**config.mk**
```make
export PLATFORM = asap7
export DESIGN_NAME = slice_rr_scheduler
export DESIGN_NICKNAME = d
export VERILOG_FILES = /design/src/rtl/slice_sched_pkg.sv /design/src/rtl/slice_rr_scheduler_rr_pick.sv /design/src/rtl/slice_rr_scheduler.sv
export SDC_FILE = /design/constraint.sdc
export NUM_CORES = 1
export LEC_CHECK = 0
export BUFFER_PORTS_ARGS = -buffer_cell BUFx4_ASAP7_75t_R
export CORE_AREA = 1 1 5.8 6
export CORNER = WC
export CTS_CLUSTER_DIAMETER = 10
export DETAILED_ROUTE_END_ITERATION = 8
export DIE_AREA = 0 0 6.8 7
export GPL_TIMING_DRIVEN = 1
export PLACE_DENSITY = 0.84
export SYNTH_ARGS = -nofsm -noshare
export SYNTH_HDL_FRONTEND = slang
export SYNTH_SLANG_ARGS = --single-unit
```
**constraint.sdc**
```tcl
# times in ps, capacitances in fF
create_clock -name clk -period 466 [get_ports clk]
set_input_delay 93.2 -clock clk [delete_from_list [all_inputs] [get_ports clk]]
set_output_delay 93.2 -clock clk [all_outputs]
set_load 0.5 [all_outputs]
```
**src/rtl/slice_sched_pkg.sv**
```systemverilog
// Shared types and width helpers for the time-sliced round-robin scheduler.
//   state_e  : scheduler FSM states
//   width_of : max(1, $clog2(x)), the width of an index or counter over x values
package slice_sched_pkg;

  typedef enum logic [1:0] {
    IDLE    = 2'd0,
    GRANT   = 2'd1,
    HANDOFF = 2'd2
  } state_e;

  // A single-value range still needs a 1-bit field.
  function automatic int unsigned width_of(input int unsigned x);
    return (x <= 32'd2) ? 32'd1 : 32'($clog2(x));
  endfunction

endpackage

```
**src/rtl/slice_rr_scheduler_rr_pick.sv**
```systemverilog
// Round-robin request picker (combinational).
//   req : per-requester request vector
//   ptr : highest-priority index for this pick
//   idx : first requester at or above ptr, wrapping to 0 if none above
//   any : at least one request is present
module rr_pick
  import slice_sched_pkg::*;
#(
  parameter int unsigned N = 4
) (
  input  logic [N-1:0]           req,
  input  logic [width_of(N)-1:0] ptr,
  output logic [width_of(N)-1:0] idx,
  output logic                   any
);

  localparam int unsigned IW = width_of(N);

  logic          hi_hit;
  logic [IW-1:0] hi_idx;
  logic [IW-1:0] lo_idx;

  // Scan downward so the last hit written is the lowest index:
  // lo_idx is the lowest request overall, hi_idx the lowest at/above ptr.
  always_comb begin
    hi_hit = 1'b0;
    hi_idx = '0;
    lo_idx = '0;
    for (int i = int'(N) - 1; i >= 0; i--) begin
      if (req[i]) begin
        lo_idx = IW'(i);
        if (IW'(i) >= ptr) begin
          hi_hit = 1'b1;
          hi_idx = IW'(i);
        end
      end
    end
  end

  assign idx = hi_hit ? hi_idx : lo_idx;
  assign any = |req;

endmodule

```
**src/rtl/slice_rr_scheduler.sv**
```systemverilog
// Time-sliced round-robin arbiter for one shared datapath resource.
//   clk, rst_n : clock, asynchronous active-low reset
//   enable     : allows new grants; low lets the current owner finish
//   req        : per-requester level request
//   gnt        : registered one-hot grant, zero when no owner
//   gnt_vld    : registered, |gnt
//   gnt_id     : registered owner index, zero when no owner
//   slice_cnt  : registered cycles already used by the owner
//   expire     : combinational, high during the owner's last permitted cycle
module slice_rr_scheduler
  import slice_sched_pkg::*;
#(
  parameter int unsigned N     = 4,
  parameter int unsigned SLICE = 8
) (
  input  logic                       clk,
  input  logic                       rst_n,
  input  logic                       enable,
  input  logic [N-1:0]               req,
  output logic [N-1:0]               gnt,
  output logic                       gnt_vld,
  output logic [width_of(N)-1:0]     gnt_id,
  output logic [width_of(SLICE)-1:0] slice_cnt,
  output logic                       expire
);

  localparam int unsigned   IW      = width_of(N);
  localparam int unsigned   CW      = width_of(SLICE);
  localparam logic [CW-1:0] LAST    = CW'(SLICE - 1);
  localparam logic [IW-1:0] LAST_ID = IW'(N - 1);
  localparam logic [N-1:0]  ONE     = N'(1);

  state_e        state;
  state_e        state_d;
  logic [N-1:0]  gnt_d;
  logic [IW-1:0] gnt_id_d;
  logic [CW-1:0] cnt_d;
  logic          vld_d;
  logic [IW-1:0] ptr;
  logic [IW-1:0] ptr_d;
  logic [IW-1:0] pick_idx;
  logic          any;
  logic          owner_req;
  logic          at_last;

  rr_pick #(.N(N)) u_pick (
    .req (req),
    .ptr (ptr),
    .idx (pick_idx),
    .any (any)
  );

  assign owner_req = req[gnt_id];
  assign at_last   = (slice_cnt == LAST);

  // A release in the last cycle wins over expiry, so expire stays low then.
  assign expire = (state == GRANT) && owner_req && at_last;

  // Next-state and next-output logic.
  always_comb begin
    state_d  = state;
    gnt_d    = gnt;
    gnt_id_d = gnt_id;
    cnt_d    = slice_cnt;
    vld_d    = gnt_vld;
    ptr_d    = ptr;
    case (state)
      IDLE, HANDOFF: begin
        if (enable && any) begin
          state_d  = GRANT;
          gnt_d    = ONE << pick_idx;
          gnt_id_d = pick_idx;
          cnt_d    = '0;
          vld_d    = 1'b1;
        end else begin
          state_d  = IDLE;
          gnt_d    = '0;
          gnt_id_d = '0;
          cnt_d    = '0;
          vld_d    = 1'b0;
        end
      end
      GRANT: begin
        if (!owner_req || at_last) begin
          state_d  = HANDOFF;
          gnt_d    = '0;
          gnt_id_d = '0;
          cnt_d    = '0;
          vld_d    = 1'b0;
          ptr_d    = (gnt_id == LAST_ID) ? '0 : gnt_id + IW'(1);
        end else begin
          cnt_d = slice_cnt + CW'(1);
        end
      end
      default: begin
        state_d  = IDLE;
        gnt_d    = '0;
        gnt_id_d = '0;
        cnt_d    = '0;
        vld_d    = 1'b0;
      end
    endcase
  end

  // State and output registers.
  always_ff @(posedge clk or negedge rst_n) begin
    if (!rst_n) begin
      state     <= IDLE;
      gnt       <= '0;
      gnt_vld   <= 1'b0;
      gnt_id    <= '0;
      slice_cnt <= '0;
      ptr       <= '0;
    end else begin
      state     <= state_d;
      gnt       <= gnt_d;
      gnt_vld   <= vld_d;
      gnt_id    <= gnt_id_d;
      slice_cnt <= cnt_d;
      ptr       <= ptr_d;
    end
  end

endmodule

```
==> results of run 1 <==
cells in the mapped netlist:
cell / number
AND2x2: 2
AND3x1: 3
AO21x1: 4
AO221x1: 1
AOI21x1: 1
BUFx12f: 1
BUFx6f: 1
DFFASRHQNx1: 13
INVx1: 16
INVx2: 1
NAND2x1: 4
NAND2x2: 1
NAND3x1: 1
NOR2x1: 4
OA211x2: 3
OA21x2: 2
OA22x2: 1
OA31x2: 1
OAI21x1: 2
OAI22x1: 4
OR2x2: 3
OR4x1: 1
OR4x2: 2
TIEHIx1: 1
XNOR2x2: 2
worst paths after layout:
path                            slack (ps)      start       end
worst max-delay path                   -70  gnt_id[0]    expire
worst max register to register          21  gnt_id[0]    gnt[0]
max in group asynchronous              413      rst_n  state[1]
worst min-delay path                    32      rst_n    gnt[1]
min in group clk                        82     gnt[1]    gnt[1]
worst min register to register          82     gnt[1]    gnt[1]
area by class of cell:
class / count / area [um2]
tie cells: 13 / 0.569
fillers: 125 / 8.12
inverters: 17 / 0.773
repair buffers: 29 / 2.65
well taps: 36 / 1.05
multi-input cells: 42 / 4.71
flip-flops and latches: 13 / 4.93
clock buffers: 4 / 0.292
power by group through the flow:
stage	Sequential, mW	Combinational, mW	Clock (mW)
after floorplan	0.0432	0.0508	0
after global placement	0.0447	0.0645	0
after detailed placement	0.0454	0.0654	0
after CTS	0.0448	0.0658	0.0151
after global routing	0.0457	0.0685	0.0162
final	0.0448	0.0653	0.0148
critical path, stage by stage, from the launching register on:
cell and delay [ps]:
DFFASRHQNx1 122, NAND2x1 22, OA211x2 59, OR4x2 74
OR4x2 67, INVx2 15, BUFx6f 22
registers in the layout, indices dropped and copies added, names as in the netlist:
name	cells
ptr	2
state	2
slice_cnt	3
gnt	4
gnt_id	2
through the flow:
stage / util, % / setup TNS, ps / setup slack, ps / instance area, um2
floorplan: - / 0 / 22.8 / 11.4
global route: 64.8 / -81.3 / -81.3 / 15.0
global placement: 63.3 / -12.1 / -12.1 / 14.6
finish: 64.8 / -69.7 / -69.7 / 15.0
detailed placement: 63.3 / -12.4 / -12.4 / 14.6
CTS: 64.8 / -75.3 / -75.3 / 15.0
what timing repair did:
action | 4_1_cts | 5_1_grt
pin swaps | 6 | 6
setup endpoints to repair | 1 | 1
resized for setup | 3 | 0
metal layers:
metal | vias to the layer above | wire length (um) | GRT usage, %
M5 | 0 | 9 | 2.22
M4 | 16 | 18 | 2.78
M6 | 0 | 0 | 0
M7 | - | 0 | 0
M1 | 317 | - | -
M3 | 33 | 110 | 12.6
M2 | 448 | 67 | 10.9
kinds of logic after synthesis:
| kind of cell | Yosys count | share of synthesized area, % |
|---|---|---|
| and+or+nand+nor | 21 | 18.8 |
| DFF | 13 | 45.4 |
| buffers and inverters | 19 | 10.8 |
| xor gates and xnor gates | 2 | 2.96 |
| other | 1 | 0.403 |
| AOI/OAI and AO/OA | 19 | 21.6 |
==> flow_summary.json, run 1 <==
{
  "yosys.area.top_type": "DFFASRHQNx1",
  "drv_slew": 0,
  "leakagePower_nw": 161,
  "mappedNetlistArea_um2": 10.8,
  "worstSetupStartpointType": "flip-flop",
  "setup_ws_ps": -69.7,
  "drive_above_1_share_pct": 44.1,
  "violations": "negative setup slack",
  "cts_buffers": 3,
  "cp_max_fo": 6,
  "die_w_um": 6.80,
  "finalPower_uw": 125,
  "p_per_area_nw_per_um2": 8340,
  "cts_sinks": 13,
  "drt-vias-per-instance": 5.29,
  "ys_seq_area_share_pct": 45.4,
  "clockBufferDepth": 2,
  "pwr-share-comb_pct": 52.3,
  "hp-class": "primary input to asynchronous set/reset pin",
  "fmax_ghz": 1.87,
  "vdd.ir_drop.worst_mv": 3.44,
  "clk_latency_ps": 61,
  "routed_wl_um": 206,
  "period_minus_slack_ps": 536,
  "setup_viol": 1,
  "mostFrequentLayoutCells": "16 x BUFx2, 16 x BUFx4, 15 x INVx1, 13 x DFFASRHQNx1, 13 x TIEHIx1",
  "die_y_um": 7,
  "gp_congestion": 0.484,
  "cts_tree": "done",
  "avgSynthCellArea_um2": 0.145,
  "reg2regPathDepth": 6,
  "finalClockSkew_ps": 4.87,
  "power_frac_seq_pct": 35.9,
  "p_sw_share_pct": 37.5,
  "ys_ff_latch": 13,
  "grt_pass1_wl_um": 343,
  "grt_max_degree": 14,
  "vias": 814,
  "grt_setup_unrepaired": "true",
  "p_int_uw": 77.9,
  "num_antenna_cells": 0,
  "root_buffer": "BUFx2",
  "ctsHoldBuffers": 0,
  "initial_core_util_pct": 47.0,
  "synth_area_leaders": "DFFASRHQNx1 45%, INVx1 6.5%, OAI22x1 5.4%",
  "wire_per_inst_um": 1.34,
  "hold_ws_ps": 31.9,
  "worstMarginPinSlew_ps": 90.2,
  "dp.cells": 150,
  "first_global_vias": 798,
  "die_area_um2": 47.6,
  "cp.arrival_ps": 443,
  "place.port_buffers": 17,
  "status": "finished, violations left",
  "min_period_over_period_pct": 115,
  "p_switching_uw": 46.8,
  "coreArea_um2": 23.1,
  "max-cap-violations": 0,
  "fin_nets": 126,
  "grt_usage_pct": 5.86,
  "first_pass_iters": 2,
  "synthDistinctLibCells": 25,
  "end_kind": "output pin",
  "synth_top_area_share_pct": 45.4,
  "ant_nets": 0,
  "htreeDepth": 1,
  "required_ps": 373,
  "hold_viol_final": 0,
  "drc": 0,
  "syn_to_final_growth_pct": 38.0,
  "grt_overflow": 0,
  "synthCells": 75,
  "drt-initial-drc-count": 13,
  "crit_type": "flip-flop to output pin",
  "io_pins": 18,
  "fin_cells": 154,
  "dp_hpwl_um": 168,
  "yosys_warnings": 1,
  "clockPowerShare_pct": 11.8,
  "clk_pin_slew_worst_paths_ps": 36,
  "slew-limit-headroom_pct": 71.8,
  "post-cts-setup-buffers": 0,
  "rows": 18
}
Note: power is estimated with default switching activity, not from simulation.
==> inputs of run 2 (changes only) <==
--- a/config.mk
+++ b/config.mk
@@ -6,6 +6,7 @@
 export NUM_CORES = 1
 export LEC_CHECK = 0
 export BUFFER_PORTS_ARGS = -buffer_cell BUFx4_ASAP7_75t_R
+export CAP_MARGIN = 20
 export CORE_AREA = 1 1 5.8 6
 export CORNER = WC
 export CTS_CLUSTER_DIAMETER = 10
@@ -13,6 +14,8 @@
 export DIE_AREA = 0 0 6.8 7
 export GPL_TIMING_DRIVEN = 1
 export PLACE_DENSITY = 0.84
+export RECOVER_POWER = 50
 export SYNTH_ARGS = -nofsm -noshare
 export SYNTH_HDL_FRONTEND = slang
 export SYNTH_SLANG_ARGS = --single-unit
+export TNS_END_PERCENT = 10
==> run 2 against run 1 <==
  * The flow still finishes with violations (negative setup slack)
  * Fmax unchanged
  * Clock power about the same
  * Sequential share of layout area is 0.064 points higher
  * Global-route usage stayed put
  * Utilization down 0.13 points
  * Critical path depth unchanged
  * Highest routed layer unchanged
  * Combinational power about the same
  * Register-to-register slack hardly changed
  * Total power is essentially flat
  * Cell count unchanged
  * Largest power group unchanged
  * Largest cell class unchanged
  * Hold slack improved by 0.067 ps
==> flow_summary.json, run 2 (same netlist as run 1, synthesis figures left out) <==
{
  "first_global_vias": 798,
  "worstMarginPinSlew_ps": 90.2,
  "post-cts-setup-buffers": 0,
  "route.m3.wl_um": 110,
  "cts_buffers": 3,
  "hold_viol_final": 0,
  "fmax_ghz": 1.87,
  "cp_top_family": "simple AND/OR/NAND/NOR gates",
  "hp-class": "primary input to asynchronous set/reset pin",
  "finalClockSkew_ps": 4.87,
  "crit_chain": "NAND2x1 -> OA211x2 -> OR4x2 -> OR4x2 -> INVx2 -> BUFx6f",
  "reg2regPathDepth": 6,
  "mostFrequentLayoutCells": "17 x BUFx2, 15 x INVx1, 15 x BUFx4, 13 x DFFASRHQNx1, 13 x TIEHIx1",
  "first_pass_iters": 2,
  "worstSetupStartpointType": "flip-flop",
  "r2r-start": "gnt_id[0]",
  "top_register": "gnt",
  "grt_max_degree": 14,
  "initial_core_util_pct": 47.0,
  "cts_sinks": 13,
  "drt-vias-per-instance": 5.29,
  "crit_type": "flip-flop to output pin",
  "grt_use_m2_pct": 10.9,
  "layout_commonest_cell": "BUFx2",
  "reg2reg_setup_slack_ps": 21,
  "drt-initial-drc-count": 13,
  "cp_num_buf_inv": 2,
  "leakagePower_nw": 160,
  "p_sw_share_pct": 37.5,
  "dp_hpwl_um": 168,
  "fin_nets": 126,
  "root_buffer": "BUFx2",
  "grt.busiest_layer": "M3",
  "power_frac_seq_pct": 35.9,
  "ant_nets": 0,
  "rows": 18,
  "clockPowerShare_pct": 11.8,
  "die_area_um2": 47.6,
  "cp_slowest_stage_delay_ps": 122,
  "cpMaxStageDelayCell": "DFFASRHQNx1",
  "drc": 0,
  "top_regs": "gnt: 4 flops, slice_cnt: 3 flops",
  "grt_usage_pct": 5.86,
  "setup_viol": 1,
  "min_period_over_period_pct": 115,
  "violations": "negative setup slack",
  "vdd.ir_drop.worst_mv": 3.44,
  "end_kind": "output pin",
  "path_common_cell": "OR4x2",
  "max-cap-violations": 0,
  "largest_register_ffs": 4,
  "regArea_um2": 4.93,
  "ctsHoldBuffers": 0,
  "die_w_um": 6.80,
  "htreeDepth": 1,
  "vias": 814,
  "status": "finished, violations left",
  "num_antenna_cells": 0,
  "clk_pin_slew_worst_paths_ps": 36,
  "p_per_area_nw_per_um2": 8350,
  "wl_m2_um": 67,
  "use_m4_pct": 2.78,
  "pre_cts_ws_ps": -12.4,
  "cp.arrival_ps": 443,
  "die_y_um": 7,
  "coreArea_um2": 23.1,
  "p_switching_uw": 46.8,
  "grt_pass1_wl_um": 343,
  "pwr-share-comb_pct": 52.3,
  "clockBufferDepth": 2,
  "grtUsagem3_pct": 12.6,
  "multi_input_area_um2": 4.71,
  "place.port_buffers": 17,
  "routed_wl_um": 206,
  "grt_setup_unrepaired": "true",
  "reg2reg_to": "gnt[0]",
  "gp_congestion": 0.484,
  "grt_overflow": 0,
  "clk_latency_ps": 61,
  "required_ps": 373,
  "slew-limit-headroom_pct": 71.8,
  "p_int_uw": 77.9,
  "drive_above_1_share_pct": 44.1,
  "n_fill_cell": 125,
  "dr_wl_m4_um": 18,
  "drv_slew": 0,
  "cp_max_fo": 6,
  "finalPower_uw": 125,
  "path_depth": 6,
  "period_minus_slack_ps": 536,
  "setup_ws_ps": -69.7,
  "io_pins": 18,
  "syn_to_final_growth_pct": 37.8,
  "cts_tree": "done",
  "hold_ws_ps": 32.0,
  "wire_per_inst_um": 1.34
}
[run 2: metal layers]
layer	vias to the layer above	share of wire, %
M1	317	-
M2	448	33
M3	33	53
M6	0	0
M4	16	8.7
M7	-	0
M5	0	4.4
[run 2: how the worst max path moves through the flow]
stage	slack [ps]	start	to
global route	-81	gnt_id[0]	expire
CTS	-75	gnt_id[0]	expire
global placement	-12	req[0]	expire
floorplan	23	gnt_id[1]	expire
finish	-70	gnt_id[0]	expire
detailed placement	-12	req[0]	expire
[run 2: final cells by class]
cell class | count | share of cell area [%]
tie cells | 13 | 3.80
repair buffers | 29 | 17.6
flip-flops and latches | 13 | 33.0
multi-input cells | 42 | 31.5
well taps | 36 | 7.02
inverters | 17 | 5.17
clock buffers | 4 | 1.95
[run 2: timing repair]
| item | CTS | global route |
|---|---|---|
| gates resized for setup | 3 | 0 |
| endpoints found under the setup margin | 1 | 1 |
| pin swaps | 6 | 6 |
[run 2: power by group through the flow]
stage	Clock, mW	Combinational (mW)	Sequential (mW)
finish	0.0148	0.0652	0.0448
global route	0.0162	0.0685	0.0457
CTS	0.0151	0.0658	0.0448
detailed placement	0	0.0654	0.0454
global placement	0	0.0645	0.0447
floorplan	0	0.0508	0.0432
[run 2: per-stage QoR]
step	setup TNS [ps]	instances	util, %	area, um2
after floorplan	0	87	-	11.4
after global placement	-12.1	150	63.3	14.6
after detailed placement	-12.4	150	63.3	14.6
after CTS	-75.3	154	64.8	15.0
after global routing	-81.3	154	64.7	14.9
final	-69.7	154	64.7	14.9
==> inputs of run 3 (changes only) <==
--- a/config.mk
+++ b/config.mk
@@ -7,14 +7,15 @@
 export LEC_CHECK = 0
 export BUFFER_PORTS_ARGS = -buffer_cell BUFx4_ASAP7_75t_R
 export CAP_MARGIN = 20
-export CORE_AREA = 1 1 5.8 6
+export CORE_AREA = 1 1 5.7 5.9
 export CORNER = WC
 export CTS_CLUSTER_DIAMETER = 10
 export DETAILED_ROUTE_END_ITERATION = 8
-export DIE_AREA = 0 0 6.8 7
+export DIE_AREA = 0 0 6.7 6.9
 export GPL_TIMING_DRIVEN = 1
-export PLACE_DENSITY = 0.84
+export PLACE_DENSITY = 0.86
 export RECOVER_POWER = 50
+export SKIP_LAST_GASP = 1
 export SYNTH_ARGS = -nofsm -noshare
 export SYNTH_HDL_FRONTEND = slang
 export SYNTH_SLANG_ARGS = --single-unit
==> run 3 against run 2 <==
  * The run still ends with negative setup slack unresolved
  * Largest power group unchanged
  * Sequential cell count did not move
  * Total power rose by 1.3%
  * First-iteration DRC count did not move
  * Critical path depth did not move
  * Global-route usage fell by 0.18 points
  * Sequential power barely moved
  * Wire length fell by 3.9%
  * Design area rose by 0.59%
  * Non-clock buffer count rose by 2
  * Critical path type unchanged
  * Via count rose by 1.6%
==> flow_summary.json, run 3 (same netlist as run 1, synthesis figures left out) <==
{
  "required_ps": 373,
  "grt_pass1_wl_um": 330,
  "cts_buffers": 3,
  "crit_type": "flip-flop to output pin",
  "wire_per_inst_um": 1.29,
  "cp_top_family": "simple AND/OR/NAND/NOR gates",
  "rows": 17,
  "hp-class": "primary input to asynchronous set/reset pin",
  "status": "finished, violations left",
  "fin_nets": 128,
  "period_minus_slack_ps": 537,
  "mostFrequentLayoutCells": "19 x BUFx2, 15 x INVx1, 15 x BUFx4, 13 x DFFASRHQNx1, 13 x TIEHIx1",
  "clk_pin_slew_worst_paths_ps": 36,
  "root_buffer": "BUFx2",
  "top_register": "gnt",
  "cts_tree": "done",
  "hold_viol_final": 0,
  "ctsHoldBuffers": 0,
  "dp_hpwl_um": 161,
  "first_pass_iters": 2,
  "grt_usage_pct": 5.68,
  "worstMarginPinSlew_ps": 90.5,
  "min_period_over_period_pct": 115,
  "first_global_vias": 784,
  "post_dp_cell_area_um2": 14.5,
  "place.port_buffers": 17,
  "die_area_um2": 46.2,
  "htreeDepth": 1,
  "ant_nets": 0,
  "cp_max_fo": 6,
  "cpMaxStageDelayCell": "DFFASRHQNx1",
  "vdd.ir_drop.worst_mv": 3.09,
  "worstSetupStartpointType": "flip-flop",
  "fmax_ghz": 1.86,
  "drive_above_1_share_pct": 45.0,
  "setup_ws_ps": -71.4,
  "io_pins": 18,
  "setup_viol": 1,
  "grt_max_degree": 14,
  "vias": 827,
  "drv_slew": 0,
  "finalClockSkew_ps": 4.23,
  "layout_commonest_cell": "BUFx2",
  "grt_overflow": 0,
  "pre_cts_ws_ps": -13.5,
  "clk_latency_ps": 61,
  "cp_slowest_stage_delay_ps": 121,
  "slew-limit-headroom_pct": 71.7,
  "p_per_area_nw_per_um2": 8410,
  "cp_num_buf_inv": 2,
  "drc": 0,
  "cts_sinks": 13,
  "largest_register_ffs": 4,
  "end_kind": "output pin",
  "hold_ws_ps": 31.5,
  "path_depth": 6,
  "clockBufferDepth": 2,
  "syn_to_final_growth_pct": 38.6,
  "leakagePower_nw": 162,
  "grt_setup_unrepaired": "true",
  "gp_congestion": 0.507,
  "num_antenna_cells": 0,
  "max-cap-violations": 0,
  "crit_chain": "NAND2x1 -> OA211x2 -> OR4x2 -> OR4x2 -> INVx2 -> BUFx6f",
  "top_regs": "gnt: 4 flops, slice_cnt: 3 flops",
  "drt-vias-per-instance": 5.37,
  "die_w_um": 6.70,
  "die_y_um": 6.90,
  "stdcell_area_um2": 15.0,
  "initial_core_util_pct": 50.9,
  "finalPower_uw": 126,
  "violations": "negative setup slack",
  "cp.arrival_ps": 444,
  "drt-initial-drc-count": 13,
  "path_common_cell": "OR4x2",
  "reg2regPathDepth": 6,
  "routed_wl_um": 198,
  "coreArea_um2": 21.3
}
[run 3: worst paths after layout]
path	start	end	slack (ps)
worst max-delay path	gnt_id[0]	expire	-71
worst min-delay path	rst_n	gnt[3]	31
worst max register to register	gnt_id[0]	gnt[0]	28
worst min register to register	gnt[1]	gnt[1]	82
max in group asynchronous	rst_n	gnt_id[1]	405
min in group clk	gnt[1]	gnt[1]	82
[run 3: layout make-up]
type	count	area, um2
flip-flops and latches	13	4.93
well taps	34	0.991
fillers	108	6.28
multi-input cells	42	4.71
repair buffers	31	2.77
tie cells	13	0.569
clock buffers	4	0.292
inverters	17	0.773
[run 3: worst register-to-register path, stage delays in order (launching register included)]
cell	delay, ps
DFFASRHQNx1	121
NAND2x1	21
OA211x2	59
OR4x2	72
BUFx2	39
OR2x2	64
OAI22x1	29
[run 3: power breakdown]
group	internal [mW]	switching (mW)
clock	0.00677	0.00828
combinational	0.0377	0.0290
sequential	0.0347	0.00976
total	0.0792	0.0471
[run 3: through the flow]
stage | std cells | utilization (%) | setup TNS (ps)
after detailed placement | 147 | 68.0 | -13.5
after global routing | 154 | 70.5 | -83.7
after CTS | 153 | 70.3 | -74.2
final | 154 | 70.5 | -71.4
after global placement | 147 | 68.0 | -12.1
after floorplan | 87 | - | 0
[run 3: repair_timing]
item / CTS / global route
gates resized for setup: 3 / 0
setup buffers: 2 / 1
pin swaps: 6 / 2
endpoints found under the setup margin: 1 / 1
[run 3: metal layers]
| metal | GRT usage (%) | part of all wire [%] | up-vias | routed length [um] |
|---|---|---|---|---|
| M4 | 2.74 | 8.6 | 13 | 17 |
| M6 | 0 | 0 | 0 | 0 |
| M7 | 0 | 0 | - | 0 |
| M3 | 11.6 | 52 | 46 | 103 |
| M5 | 2.25 | 4.0 | 0 | 8 |
| M1 | - | - | 321 | - |
| M2 | 11.2 | 34 | 447 | 68 |
